[config.mk]
export PLATFORM = asap7
export DESIGN_NAME = issue_scoreboard
export DESIGN_NICKNAME = d
export VERILOG_FILES = /design/src/rtl/issue_scoreboard.sv
export SDC_FILE = /design/constraint.sdc
export NUM_CORES = 1
export LEC_CHECK = 0
export BUFFER_PORTS_ARGS = -buffer_cell BUFx2_ASAP7_75t_R
export CORE_MARGIN = 1.5
export CORE_UTILIZATION = 58
export CORNER = TC
export CTS_CLUSTER_SIZE = 8
export DETAILED_ROUTE_END_ITERATION = 7
export PLACE_DENSITY = 0.83
export SLEW_MARGIN = 10
export SYNTH_ARGS = -nofsm -noshare
export SYNTH_HDL_FRONTEND = slang
export SYNTH_SLANG_ARGS = --single-unit
[constraint.sdc]
# times in ps, capacitances in fF
create_clock -name clk_i -period 450 [get_ports clk_i]
set_input_delay 45 -clock clk_i [delete_from_list [all_inputs] [get_ports clk_i]]
set_output_delay 45 -clock clk_i [all_outputs]
set_load 10 [all_outputs]
[src/rtl/issue_scoreboard.sv]
// Issue-stage sequencer: gates decoded instructions on register hazards,
// outstanding LSU capacity and pending branches, and pulses issue_req_o
// the cycle after each accepted instruction.
module issue_scoreboard #(
   parameter int NUM_REGS    = 32,
   parameter int MAX_LSU_OUT = 2
) (
   input  logic                clk_i,
   input  logic                rst_i,
   input  logic                dec_valid_i,
   output logic                dec_ready_o,
   input  logic [4:0]          dec_rs1_i,
   input  logic                dec_rs1_used_i,
   input  logic [4:0]          dec_rs2_i,
   input  logic                dec_rs2_used_i,
   input  logic [4:0]          dec_rd_i,
   input  logic                dec_rd_we_i,
   input  logic                dec_is_lsu_i,
   input  logic                dec_is_branch_i,
   output logic                issue_req_o,
   input  logic                wb_valid_i,
   input  logic [4:0]          wb_addr_i,
   input  logic                lsu_done_i,
   input  logic                branch_resolved_i,
   input  logic                flush_i,
   output logic [NUM_REGS-1:0] busy_o,
   output logic [2:0]          lsu_out_o,
   output logic                err_o
);

   typedef enum logic {
      ST_RUN,
      ST_BR_WAIT
   } state_t;

   state_t              r_state;
   logic [NUM_REGS-1:0] r_busy;
   logic [2:0]          r_lsu_out;
   logic                r_issue;
   logic                r_err;

   logic                w_rs1_haz;
   logic                w_rs2_haz;
   logic                w_rd_haz;
   logic                w_lsu_full;
   logic                w_ready;
   logic                w_accept;
   logic [NUM_REGS-1:0] w_busy_set;
   logic [NUM_REGS-1:0] w_busy_clr;
   logic [NUM_REGS-1:0] w_busy_next;
   logic                w_wb_err;
   logic                w_lsu_inc;
   logic                w_lsu_dec;
   logic                w_lsu_err;
   logic [2:0]          w_lsu_next;

   // Hazard detection and ready, from registered state only (no writeback bypass)
   always_comb begin
      w_rs1_haz  = dec_rs1_used_i && r_busy[dec_rs1_i];
      w_rs2_haz  = dec_rs2_used_i && r_busy[dec_rs2_i];
      w_rd_haz   = dec_rd_we_i    && r_busy[dec_rd_i];
      w_lsu_full = dec_is_lsu_i   && (r_lsu_out == 3'(MAX_LSU_OUT));
      w_ready    = !rst_i && (r_state == ST_RUN) && !flush_i &&
                   !w_rs1_haz && !w_rs2_haz && !w_rd_haz && !w_lsu_full;
      w_accept   = dec_valid_i && w_ready;
   end

   // Scoreboard next value: writeback clears, accepted destination sets (set wins)
   always_comb begin
      w_busy_set = '0;
      w_busy_clr = '0;
      w_wb_err   = 1'b0;
      if (w_accept && dec_rd_we_i && (dec_rd_i != 5'd0)) begin
         w_busy_set[dec_rd_i] = 1'b1;
      end
      if (wb_valid_i && (wb_addr_i != 5'd0)) begin
         if (r_busy[wb_addr_i]) begin
            w_busy_clr[wb_addr_i] = 1'b1;
         end else begin
            w_wb_err = 1'b1;
         end
      end
      w_busy_next    = (r_busy & ~w_busy_clr) | w_busy_set;
      w_busy_next[0] = 1'b0;
   end

   // Outstanding LSU counter next value; simultaneous inc and dec cancel
   always_comb begin
      w_lsu_inc  = w_accept && dec_is_lsu_i;
      w_lsu_dec  = lsu_done_i && (r_lsu_out != 3'd0);
      w_lsu_err  = lsu_done_i && (r_lsu_out == 3'd0);
      w_lsu_next = r_lsu_out;
      case ({w_lsu_inc, w_lsu_dec})
         2'b10:   w_lsu_next = r_lsu_out + 3'd1;
         2'b01:   w_lsu_next = r_lsu_out - 3'd1;
         default: w_lsu_next = r_lsu_out;
      endcase
   end

   // Control FSM with registered issue pulse, scoreboard, counter and sticky error
   always_ff @(posedge clk_i or posedge rst_i) begin
      if (rst_i) begin
         r_state   <= ST_RUN;
         r_busy    <= '0;
         r_lsu_out <= '0;
         r_issue   <= 1'b0;
         r_err     <= 1'b0;
      end else begin
         r_busy    <= w_busy_next;
         r_lsu_out <= w_lsu_next;
         r_issue   <= w_accept;
         if (w_wb_err || w_lsu_err) begin
            r_err <= 1'b1;
         end
         case (r_state)
            ST_RUN: begin
               if (w_accept && dec_is_branch_i) begin
                  r_state <= ST_BR_WAIT;
               end
            end
            ST_BR_WAIT: begin
               if (branch_resolved_i || flush_i) begin
                  r_state <= ST_RUN;
               end
            end
            default: r_state <= ST_RUN;
         endcase
      end
   end

   assign dec_ready_o = w_ready;
   assign issue_req_o = r_issue;
   assign busy_o      = r_busy;
   assign lsu_out_o   = r_lsu_out;
   assign err_o       = r_err;

endmodule

==> flow_summary.yaml, run 1 <==
run_status:
  outcome: "complete, no violations"
worst_setup_path:
  timing.critical_path.slowest_stage_cell: "DFFASRHQNx1_ASAP7_75t_R"
  cp_data_required_time_ps: 405
  startpoint_type: "flip-flop"
  timing.critical_path.to_type: "output port"
  worst_path_dominant_cell_family: "compound AO/OA/AOI/OAI gates"
  timing_worst_setup_path_type: "flip-flop to output port"
  timing.critical_path.fanout_max: 10
  timing.critical_path.arrival_ps: 393
  crit_top_cell: "OA211x2_ASAP7_75t_R"
  critical_path.cell_chain: "NAND2x1 > OA211x2 > OR3x1 > OA31x2 > OA211x2 > AO31x2 > NOR2x1 > BUFx2"
  critical-path-max-stage-delay_ps: 93
  cp.buffers_inverters: 1
yosys:
  asyncSetResetFlopFracSynth_pct: 100.0
  synth_cells: 497
  yosys_warnings: 1
  postSynthRegisterBits: 37
  yosysUniqueCellTypes: 31
  synth_area_um2: 56.19
  avgSynthCellArea_um2: 0.1131
  ys_seq_area_share_pct: 24.96
  ys.flop_type: "DFFASRHQNx1_ASAP7_75t_R"
power_and_ir_drop:
  pwr-share-seq_pct: 32.1
  power_report.internal_total_uw: 241.6
  peakVddDrop_v: 0.003016
  power_per_cell_area_mw_per_mm2: 7882
  power_leakage_uw: 0.04373
  p_total_uw: 495.1
  netSwitchingFraction_pct: 51.19
  clock_power_share_pct: 9.8
  power.switching_uw: 253.4
  power_frac_comb_pct: 58.1
routing:
  wl_m2_um: 436
  route.detailed.drc: 0
  wire_per_inst_um: 2.195
  wl_mm: 1.429
  detailedRoute.firstPassIterationCount: 4
  first_drt_iteration_drcs: 154
  m4_length_um: 226
  drtAntennaViolNets: 0
  via_per_inst: 7.720
  m3RoutedLength_um: 732
  vias: 5026
floorplan:
  fp.coreArea_um2: 95.53
  die_height_um: 12.84
  io_pins: 70
  placement_rows: 36
  start_util_pct: 58.82
  die_x_extent_um: 12.84
  die_area_um2: 164.9
finish:
  layout.nets: 610
  layout.cells.most_common_list: "NAND2x1_ASAP7_75t_R (76), BUFx2_ASAP7_75t_R (76), INVx1_ASAP7_75t_R (59)"
  antennaDiodeCount: 0
  syn_to_final_growth_pct: 11.78
  final_layout_size_suffix_gt1_share_pct: 31.09
  number_of_standard_cells_in_the_final_layout_excluding_fillers: 651
  post-route-util_pct: 65.75
cts:
  tritoncts: "built"
  cts.hold.buffers_added: 0
  clkSinkCount: 37
  cts_max_path_buffers: 2
  insertion_delay_ps: 54
  tritoncts_buffer_count: 5
  clock-root-buffer: "BUFx2_ASAP7_75t_R"
  htreeDepth: 2
  clk_transition_reported_paths_ps: 34
run:
  number_of_max_capacitance_violations_reported: 0
placement:
  detailedPlacementHpwl_mm: 1.123
  placed_cells_incl_taps: 642
  place.port_buffers: 68
  place_congestion: 0.6295
sta:
  maxSlewHeadroom_pct: 63.24
  slew_violations: 0
  setup_viol: 0
  skew_ps: 6.840
  min_period_over_period_pct: 97.33
  grt_setup_unrepaired: "false"
  timing.final.hold_violations: 0
  period_minus_slack_ps: 438.0
  clock.fmax_mhz: 2283
  timing_worst_slew_pin_value_ps: 117.6
  total_negative_slack_ps: 0
grt:
  maximum_number_of_pins_on_one_net_before_global_route_repair: 38
  grt_pass1_wl_mm: 2.236
  first_global_vias: 4512
  leftover_overflow_at_the_end_of_global_routing: 0
  gr-usage-all-layers_pct: 10.29
hold_path:
  hp-class: "input pin to flip-flop"
final cells by class:
| class | instances | area (um^2) |
|---|---|---|
| tap | 72 | 2.100 |
| timing repair buffer | 80 | 6.299 |
| multi-input combinational | 353 | 35.33 |
| sequential | 37 | 14.03 |
| tie | 38 | 1.662 |
| fill | 535 | 32.72 |
| clock buffer | 8 | 0.5832 |
| inverter | 63 | 2.814 |
cell usage after synthesis, types with 4 or more instances:
library cell | instances | area share, %
OAI21x1_ASAP7_75t_R | 23 | 4.8
OR3x1_ASAP7_75t_R | 20 | 3.1
OR4x1_ASAP7_75t_R | 6 | 1.1
OA211x2_ASAP7_75t_R | 47 | 9.8
NAND2x1_ASAP7_75t_R | 76 | 12
NOR2x1_ASAP7_75t_R | 20 | 3.1
AND2x2_ASAP7_75t_R | 21 | 3.3
AND3x1_ASAP7_75t_R | 43 | 6.7
BUFx3_ASAP7_75t_R | 6 | 0.93
OR5x1_ASAP7_75t_R | 8 | 1.7
AO21x1_ASAP7_75t_R | 42 | 6.5
AO221x1_ASAP7_75t_R | 4 | 1.0
OA21x2_ASAP7_75t_R | 12 | 2.2
AND4x1_ASAP7_75t_R | 8 | 1.5
BUFx2_ASAP7_75t_R | 28 | 3.6
OAI22x1_ASAP7_75t_R | 11 | 2.9
INVx1_ASAP7_75t_R | 59 | 4.6
INVx2_ASAP7_75t_R | 4 | 0.42
BUFx6f_ASAP7_75t_R | 5 | 1.3
DFFASRHQNx1_ASAP7_75t_R | 37 | 25
metrics by stage:
stage	cell area [um^2]	setup slack (ps)	hold slack (ps)
after floorplan	57.77	41.40	55.08
after global placement	62.08	45.93	60.41
after detailed placement	62.08	42.39	61.23
after CTS	62.66	10.09	8.738
after global routing	62.81	0.2036	6.352
final	62.81	12.01	9.416
repair_timing:
| item | CTS | global route |
|---|---|---|
| setup buffers | 0 | 1 |
| endpoints found under the setup margin | 0 | 1 |
| resized for setup | 0 | 0 |
| endpoints found under the hold margin | 0 | 0 |
worst reg2reg max path: cells and delay by family (launching register included):
| family | cells | stage delay (ps) |
|---|---|---|
| buffers and inverters | 1 | 31 |
| flip-flops | 1 | 93 |
| AND/OR/NAND/NOR | 3 | 88 |
| AO/OA/AOI/OAI | 5 | 172 |
power by group through the flow:
stage / Sequential, uW / Clock [uW] / Combinational [uW]
6_report: 159 / 48.8 / 287
4_1_cts: 159 / 49.0 / 285
5_1_grt: 161 / 51.7 / 297
3_5_place_dp: 162 / 0 / 284
2_1_floorplan: 146 / 0 / 251
3_3_place_gp: 162 / 0 / 281
path summary, 6_finish.rpt:
check	start	end	slack, ps	depth (start not counted)
max in group asynchronous	rst_i	busy_o[17]	387	3
max reg2reg	busy_o[15]	busy_o[17]	45	9
min in group asynchronous	rst_i	r_state	27	3
max	busy_o[15]	dec_ready_o	12	8
min	dec_is_branch_i	r_state	9	2
min reg2reg	busy_o[4]	busy_o[4]	60	1
kinds of logic after synthesis:
logic type / count (synthesis) / share of synthesized area (%)
other cells: 2 / 0.1557
simple gates: 204 / 32.54
flops: 37 / 24.96
xor+xnor: 1 / 0.2854
buf+inv: 105 / 12.01
compound gates: 148 / 30.05
flip-flops by register name (all words and copies together), names as in the netlist:
register,count
err_o,1
issue_req_o,1
busy_o,31
lsu_out_o,3
r_state,1
routing by layer:
metal	vias up	share of wire [%]	GRT usage [%]
M1	1847	-	-
M2	2619	31	22.21
M3	501	51	22.52
M4	59	16	3.032
M5	0	2.4	1.831
M6	0	0	0
M7	-	0	0
Note: power is estimated with default switching activity, not from simulation.
==> run 2: changes to the inputs <==
- ABC_AREA: default -> 1
- CELL_PAD_IN_SITES_DETAIL_PLACEMENT: default -> 1
- CELL_PAD_IN_SITES_GLOBAL_PLACEMENT: default -> 2
- CORE_UTILIZATION: 58 -> 37
- PLACE_DENSITY: 0.83 -> default
- PLACE_DENSITY_LB_ADDON: default -> 0.1
==> run 2 against run 1 <==
Against the previous run: non-clock buffer count increased by 3; die area increased by 63%; sequential share of layout area decreased by 3.5 points; final cell count increased by 20%; critical endpoint unchanged; largest power group unchanged.
==> flow_summary.yaml, run 2 <==
worst_setup_path:
  cp_data_required_time_ps: 405
  critical_path_end: "dec_ready_o"
  timing_worst_setup_path_type: "flip-flop to output port"
  timing.critical_path.to_type: "output port"
  timing.critical_path.fanout_max: 5
  r2r_setup_slack_ps: 38
  startpoint_type: "flip-flop"
  timing.critical_path.arrival_ps: 376
  crit_top_cell: "AOI21x1_ASAP7_75t_R"
  critical-path-max-stage-delay_ps: 79
  timing.critical_path.depth: 10
  r2r_end: "busy_o[18]"
  worst_r2r_path_depth: 14
  beginning_of_the_critical_path: "busy_o[11]"
  worst_path_dominant_cell_family: "buffers and inverters"
  cp.buffers_inverters: 3
  timing.critical_path.slowest_stage_cell: "DFFASRHQNx1_ASAP7_75t_R"
  rr_startpoint: "busy_o[9]"
  critical_path.cell_chain: "INVx1 > OA21x2 > AOI21x1 > AOI21x1 > NAND2x1 > AOI21x1 > NAND2x1 > NAND3x2 > INVx1 > BUFx2"
cts:
  clock-root-buffer: "BUFx4_ASAP7_75t_R"
  cts_max_path_buffers: 2
  insertion_delay_ps: 58
  htreeDepth: 2
  clk_transition_reported_paths_ps: 24
  clkSinkCount: 37
  post_cts_resize_count: 0
  tritoncts: "built"
  post-cts-setup-buffer-count: 0
  tritoncts_buffer_count: 5
  cts.hold.buffers_added: 0
grt:
  grt_pass1_wl_mm: 3.098
  leftover_overflow_at_the_end_of_global_routing: 0
  first_global_vias: 5189
  gr-usage-all-layers_pct: 9.517
  maximum_number_of_pins_on_one_net_before_global_route_repair: 38
routing:
  vias: 5551
  first_drt_iteration_drcs: 86
  via_per_inst: 7.098
  route.detailed.drc: 0
  drtAntennaViolNets: 0
  wl_mm: 2.082
  wire_per_inst_um: 2.662
  detailedRoute.firstPassIterationCount: 3
sta:
  timing_worst_slew_pin_value_ps: 145.8
  period_minus_slack_ps: 421.2
  grt_setup_unrepaired: "false"
  min_period_over_period_pct: 93.59
  slew_violations: 0
  skew_ps: 3.808
  setup_viol: 0
  clock.fmax_mhz: 2374
  maxSlewHeadroom_pct: 54.44
  timing.final.hold_violations: 0
  total_negative_slack_ps: 0
finish:
  layout.cells.most_common_list: "OAI21x1_ASAP7_75t_R (118), INVx1_ASAP7_75t_R (101), NOR2x1_ASAP7_75t_R (72)"
  number_of_standard_cells_in_the_final_layout_excluding_fillers: 782
  layout.nets: 715
  syn_to_final_growth_pct: 12.33
  largest_reg_flops: 31
  post-route-util_pct: 42.31
  layout.filler_cells: 1264
  most_common_cell_after_layout_fill_and_taps_aside: "OAI21x1_ASAP7_75t_R"
  antennaDiodeCount: 0
  final_layout_size_suffix_gt1_share_pct: 18.86
yosys:
  synth_cells: 587
  postSynthRegisterBits: 37
  synth.cells.most_frequent: "OAI21x1_ASAP7_75t_R (118), INVx1_ASAP7_75t_R (101), NOR2x1_ASAP7_75t_R (72)"
  synth.top_cells.by_area: "DFFASRHQNx1_ASAP7_75t_R (21%), OAI21x1_ASAP7_75t_R (21%), NOR2x1_ASAP7_75t_R (9.5%)"
  asyncSetResetFlopFracSynth_pct: 100.0
  ys_seq_area_share_pct: 21.10
  yosysUniqueCellTypes: 35
  avgSynthCellArea_um2: 0.1132
  ys.flop_type: "DFFASRHQNx1_ASAP7_75t_R"
  post-synth-top-area-fraction_pct: 21.10
  synth_area_um2: 66.47
  yosys_warnings: 1
  synthMostInstantiatedCell: "OAI21x1_ASAP7_75t_R"
  synth_top_area_cell: "DFFASRHQNx1_ASAP7_75t_R"
floorplan:
  fp.coreArea_um2: 176.5
  die_x_extent_um: 16.40
  die_area_um2: 269.1
  placement_rows: 49
  io_pins: 70
  start_util_pct: 37.67
  die_height_um: 16.40
hold_path:
  hp-class: "input pin to flip-flop"
power_and_ir_drop:
  power_leakage_uw: 0.05592
  power_per_cell_area_mw_per_mm2: 4951
  peakVddDrop_v: 0.001518
placement:
  place_congestion: 0.5860
  detailedPlacementHpwl_mm: 1.666
  place.port_buffers: 68
  placed_cells_incl_taps: 774
run_status:
  outcome: "complete, no violations"
run:
  number_of_max_capacitance_violations_reported: 0
-- run 2: changes by cell type in the layout (fill, tap and decap cells not counted), moves of 30 or more --
cell,change
AO21x1_ASAP7_75t_R,-30
AOI21x1_ASAP7_75t_R,+45
INVx1_ASAP7_75t_R,+42
NOR2x1_ASAP7_75t_R,+52
OA211x2_ASAP7_75t_R,-47
OAI21x1_ASAP7_75t_R,+95
-- run 2: cells by family after synthesis --
family | Yosys count | synth area share [%]
DFF | 37 | 21.10
buffers and inverters | 136 | 12.83
xor gates and xnor gates | 2 | 0.4826
AOI/OAI and AO/OA | 203 | 35.60
other | 2 | 0.1316
and+or+nand+nor | 207 | 29.85
-- run 2: metal layers --
metal / global-route usage (%) / routed length [um] / vias to the layer above
M3: 19.68 / 1030 / 256
M5: 1.599 / 46 / 0
M2: 22.50 / 860 / 3178
M1: - / - / 2070
M7: 0 / 0 / -
M6: 0 / 0 / 0
M4: 2.074 / 145 / 47
-- run 2: final cells by class --
class	instances	area [um^2]	share of cell area (%)
Multi-Input combinational cell	412	43.83	58.70
Inverter	106	4.855	6.503
Tie cell	38	1.662	2.226
Clock buffer	8	0.9914	1.328
Tap cell	98	2.858	3.827
Timing Repair Buffer	83	6.444	8.631
Sequential cell	37	14.03	18.79
-- run 2: worst register-to-register path, delay by kind of cell, from the launching register on --
kind,cells,stage delay (ps)
buffers and inverters,2,71
AND/OR/NAND/NOR,7,117
flip-flops,1,85
AO/OA/AOI/OAI,5,121
-- run 2: how the worst min path moves through the flow --
stage	from	endpoint	slack, ps	cells after the start
after floorplan	dec_is_branch_i	r_state	51	1
after global placement	dec_is_branch_i	r_state	70	2
after detailed placement	dec_is_branch_i	r_state	70	2
after CTS	dec_is_branch_i	r_state	2	2
after global routing	dec_is_branch_i	r_state	0.3	2
final	dec_is_branch_i	r_state	5	2
-- run 2: power by group --
part / internal [uW] / total [uW] / leakage, uW / switching (uW)
clock network: 40.8 / 76.1 / 0.00128 / 35.3
registers: 78.5 / 96.7 / 0.00553 / 18.1
logic: 59.1 / 197 / 0.0491 / 138
total: 178 / 370 / 0.0559 / 191
-- run 2: per-stage QoR --
step | hold slack (ps) | instance area (um^2) | setup slack (ps) | total power (uW)
floorplan | 51.30 | 68.04 | 50.15 | 259.9
global placement | 70.34 | 73.67 | 24.20 | 294.7
detailed placement | 69.86 | 73.67 | 17.21 | 296.2
CTS | 1.897 | 74.66 | 27.26 | 371.1
global route | 0.3133 | 74.66 | 13.61 | 382.3
finish | 4.510 | 74.66 | 28.82 | 369.7
==> run 3: changes to the inputs <==
- clock period: 450 -> 405 ps (I/O delays scaled with it)
==> run 3 against run 2 <==
Against the previous run: combinational power grew 18%; register-to-register slack got worse by 15 ps; final cell count increased by 4.3%; utilization is 1.8 points higher; critical path type unchanged; largest cell class unchanged; largest power group unchanged.
==> flow_summary.yaml, run 3 (synthesized netlist as in run 2, its figures left out) <==
worst_setup_path:
  timing_worst_setup_path_type: "flip-flop to output port"
  rr_startpoint: "busy_o[28]"
  timing.critical_path.arrival_ps: 346
  r2r_setup_slack_ps: 23
  startpoint_type: "flip-flop"
  r2r_end: "busy_o[16]"
  worst_r2r_path_depth: 14
  cp_data_required_time_ps: 365
  timing.critical_path.to_type: "output port"
  timing.critical_path.fanout_max: 3
placement:
  detailedPlacementHpwl_mm: 1.717
  postPlaceCellArea_um2: 76.01
  place_congestion: 0.5773
  place.port_buffers: 68
run:
  number_of_max_capacitance_violations_reported: 0
cts:
  cts_max_path_buffers: 2
  clk_transition_reported_paths_ps: 26
  clkSinkCount: 37
  clock-root-buffer: "BUFx4_ASAP7_75t_R"
  tritoncts_buffer_count: 5
  insertion_delay_ps: 61
  htreeDepth: 2
  tritoncts: "built"
floorplan:
  start_util_pct: 37.67
  placement_rows: 49
  die_x_extent_um: 16.40
  die_height_um: 16.40
  io_pins: 70
  die_area_um2: 269.1
  fp.coreArea_um2: 176.5
finish:
  antennaDiodeCount: 0
  largest_reg_flops: 31
  syn_to_final_growth_pct: 17.07
  layout.cells.most_common_list: "OAI21x1_ASAP7_75t_R (118), INVx1_ASAP7_75t_R (98), NOR2x1_ASAP7_75t_R (72)"
  final_layout_size_suffix_gt1_share_pct: 23.12
  layout.nets: 749
  final_cell_area_um2: 77.81
  most_common_cell_after_layout_fill_and_taps_aside: "OAI21x1_ASAP7_75t_R"
sta:
  setup_viol: 0
  maxSlewHeadroom_pct: 34.77
  min_period_over_period_pct: 95.49
  timing.final.hold_violations: 0
  timing_worst_slew_pin_value_ps: 208.7
  clock.fmax_mhz: 2586
  slew_violations: 0
  grt_setup_unrepaired: "false"
  period_minus_slack_ps: 386.7
  total_negative_slack_ps: 0
  skew_ps: 4.727
grt:
  gr-usage-all-layers_pct: 9.589
  grt_pass1_wl_mm: 3.130
  leftover_overflow_at_the_end_of_global_routing: 0
  first_global_vias: 5427
  maximum_number_of_pins_on_one_net_before_global_route_repair: 25
power_and_ir_drop:
  power_per_cell_area_mw_per_mm2: 5249
  power_leakage_uw: 0.06224
  peakVddDrop_v: 0.001640
routing:
  first_drt_iteration_drcs: 133
  wl_m2_um: 850
  vias: 5733
  wl_mm: 2.100
  m3RoutedLength_mm: 1.037
  drtAntennaViolNets: 0
  m4_length_um: 152
  via_per_inst: 7.026
  highest-signal-layer: "M5"
  route.detailed.drc: 0
  detailedRoute.firstPassIterationCount: 4
  wire_per_inst_um: 2.574
run_status:
  outcome: "complete, no violations"
hold_path:
  min_delay_worst_endpoint: "r_state"
  hp-class: "input pin to flip-flop"
  worstHoldPathCells: 3
  timing.hold.worst.start: "branch_resolved_i"
[run 3: cell count changes in the layout (fill, tap and decap cells not counted), sizes merged]
cell,change
BUF,+31
INV,+3
[run 3: report_power, final]
part	total [uW]	switching, uW	internal, uW	leakage (uW)
Sequential	104	17.3	87.2	0.00553
Combinational	233	158	74.5	0.0558
Clock	71.3	45.1	26.2	0.000904
Total	408	221	188	0.0622
[run 3: metal layers]
layer  vias to the layer above  GRT usage (%)
M7                           -              0
M6                           0              0
M5                           0          2.117
M4                          51          2.192
M3                         264          19.64
M2                        3280          22.36
M1                        2138              -
[run 3: timing repair]
item	CTS	global route
cloned	0	0
hold endpoints to repair	1	0
setup endpoints to repair	1	1
resized for setup	1	3
hold buffers	1	0
setup buffers	1	8
[run 3: critical path: stages (launching register included)]
cell and delay [ps]:
DFFASRHQNx1_ASAP7_75t_R 83, INVx1_ASAP7_75t_R 25, NOR2x1_ASAP7_75t_R 13, INVx1_ASAP7_75t_R 14
AOI21x1_ASAP7_75t_R 12, AOI21x1_ASAP7_75t_R 15, NAND2x1_ASAP7_75t_R 14, AOI21x1_ASAP7_75t_R 19
NAND2x1_ASAP7_75t_R 18, NAND3x2_ASAP7_75t_R 27, INVx1_ASAP7_75t_R 13, BUFx3_ASAP7_75t_R 30
[run 3: worst max-delay path by stage]
stage	start	end	slack, ps	cells after the start
2_1_floorplan	busy_o[9]	busy_o[12]	5	15
3_3_place_gp	dec_rd_i[0]	lsu_out_o[0]	-4	15
3_5_place_dp	dec_rd_i[0]	lsu_out_o[0]	-9	15
4_1_cts	busy_o[19]	dec_ready_o	1	11
5_1_grt	busy_o[10]	dec_ready_o	1	11
6_report	busy_o[10]	dec_ready_o	18	11
[run 3: metrics by stage]
step                worst slack [ps]  hold WS, ps  power (uW)  instances  util [%]
floorplan                      5.151        46.80       288.7        623         -
detailed placement            -9.073        64.30       336.2        798     43.07
finish                         18.26        6.634       408.4        816     44.10
global route                   1.058        5.182       423.8        816     44.10
CTS                            1.167        5.791       406.0        808     43.64
global placement              -3.905        63.65       334.2        798     43.07
[run 3: area by class of cell]
class                           instances  area [um^2]
Fill cell                            1278        98.65
Multi-Input combinational cell        412        43.83
Sequential cell                        37        14.03
Timing Repair Buffer                  117        9.769
Inverter                              106        4.899
Tap cell                               98        2.858
Tie cell                               38        1.662
Clock buffer                            5       0.5103
Clock inverter                          3       0.2624
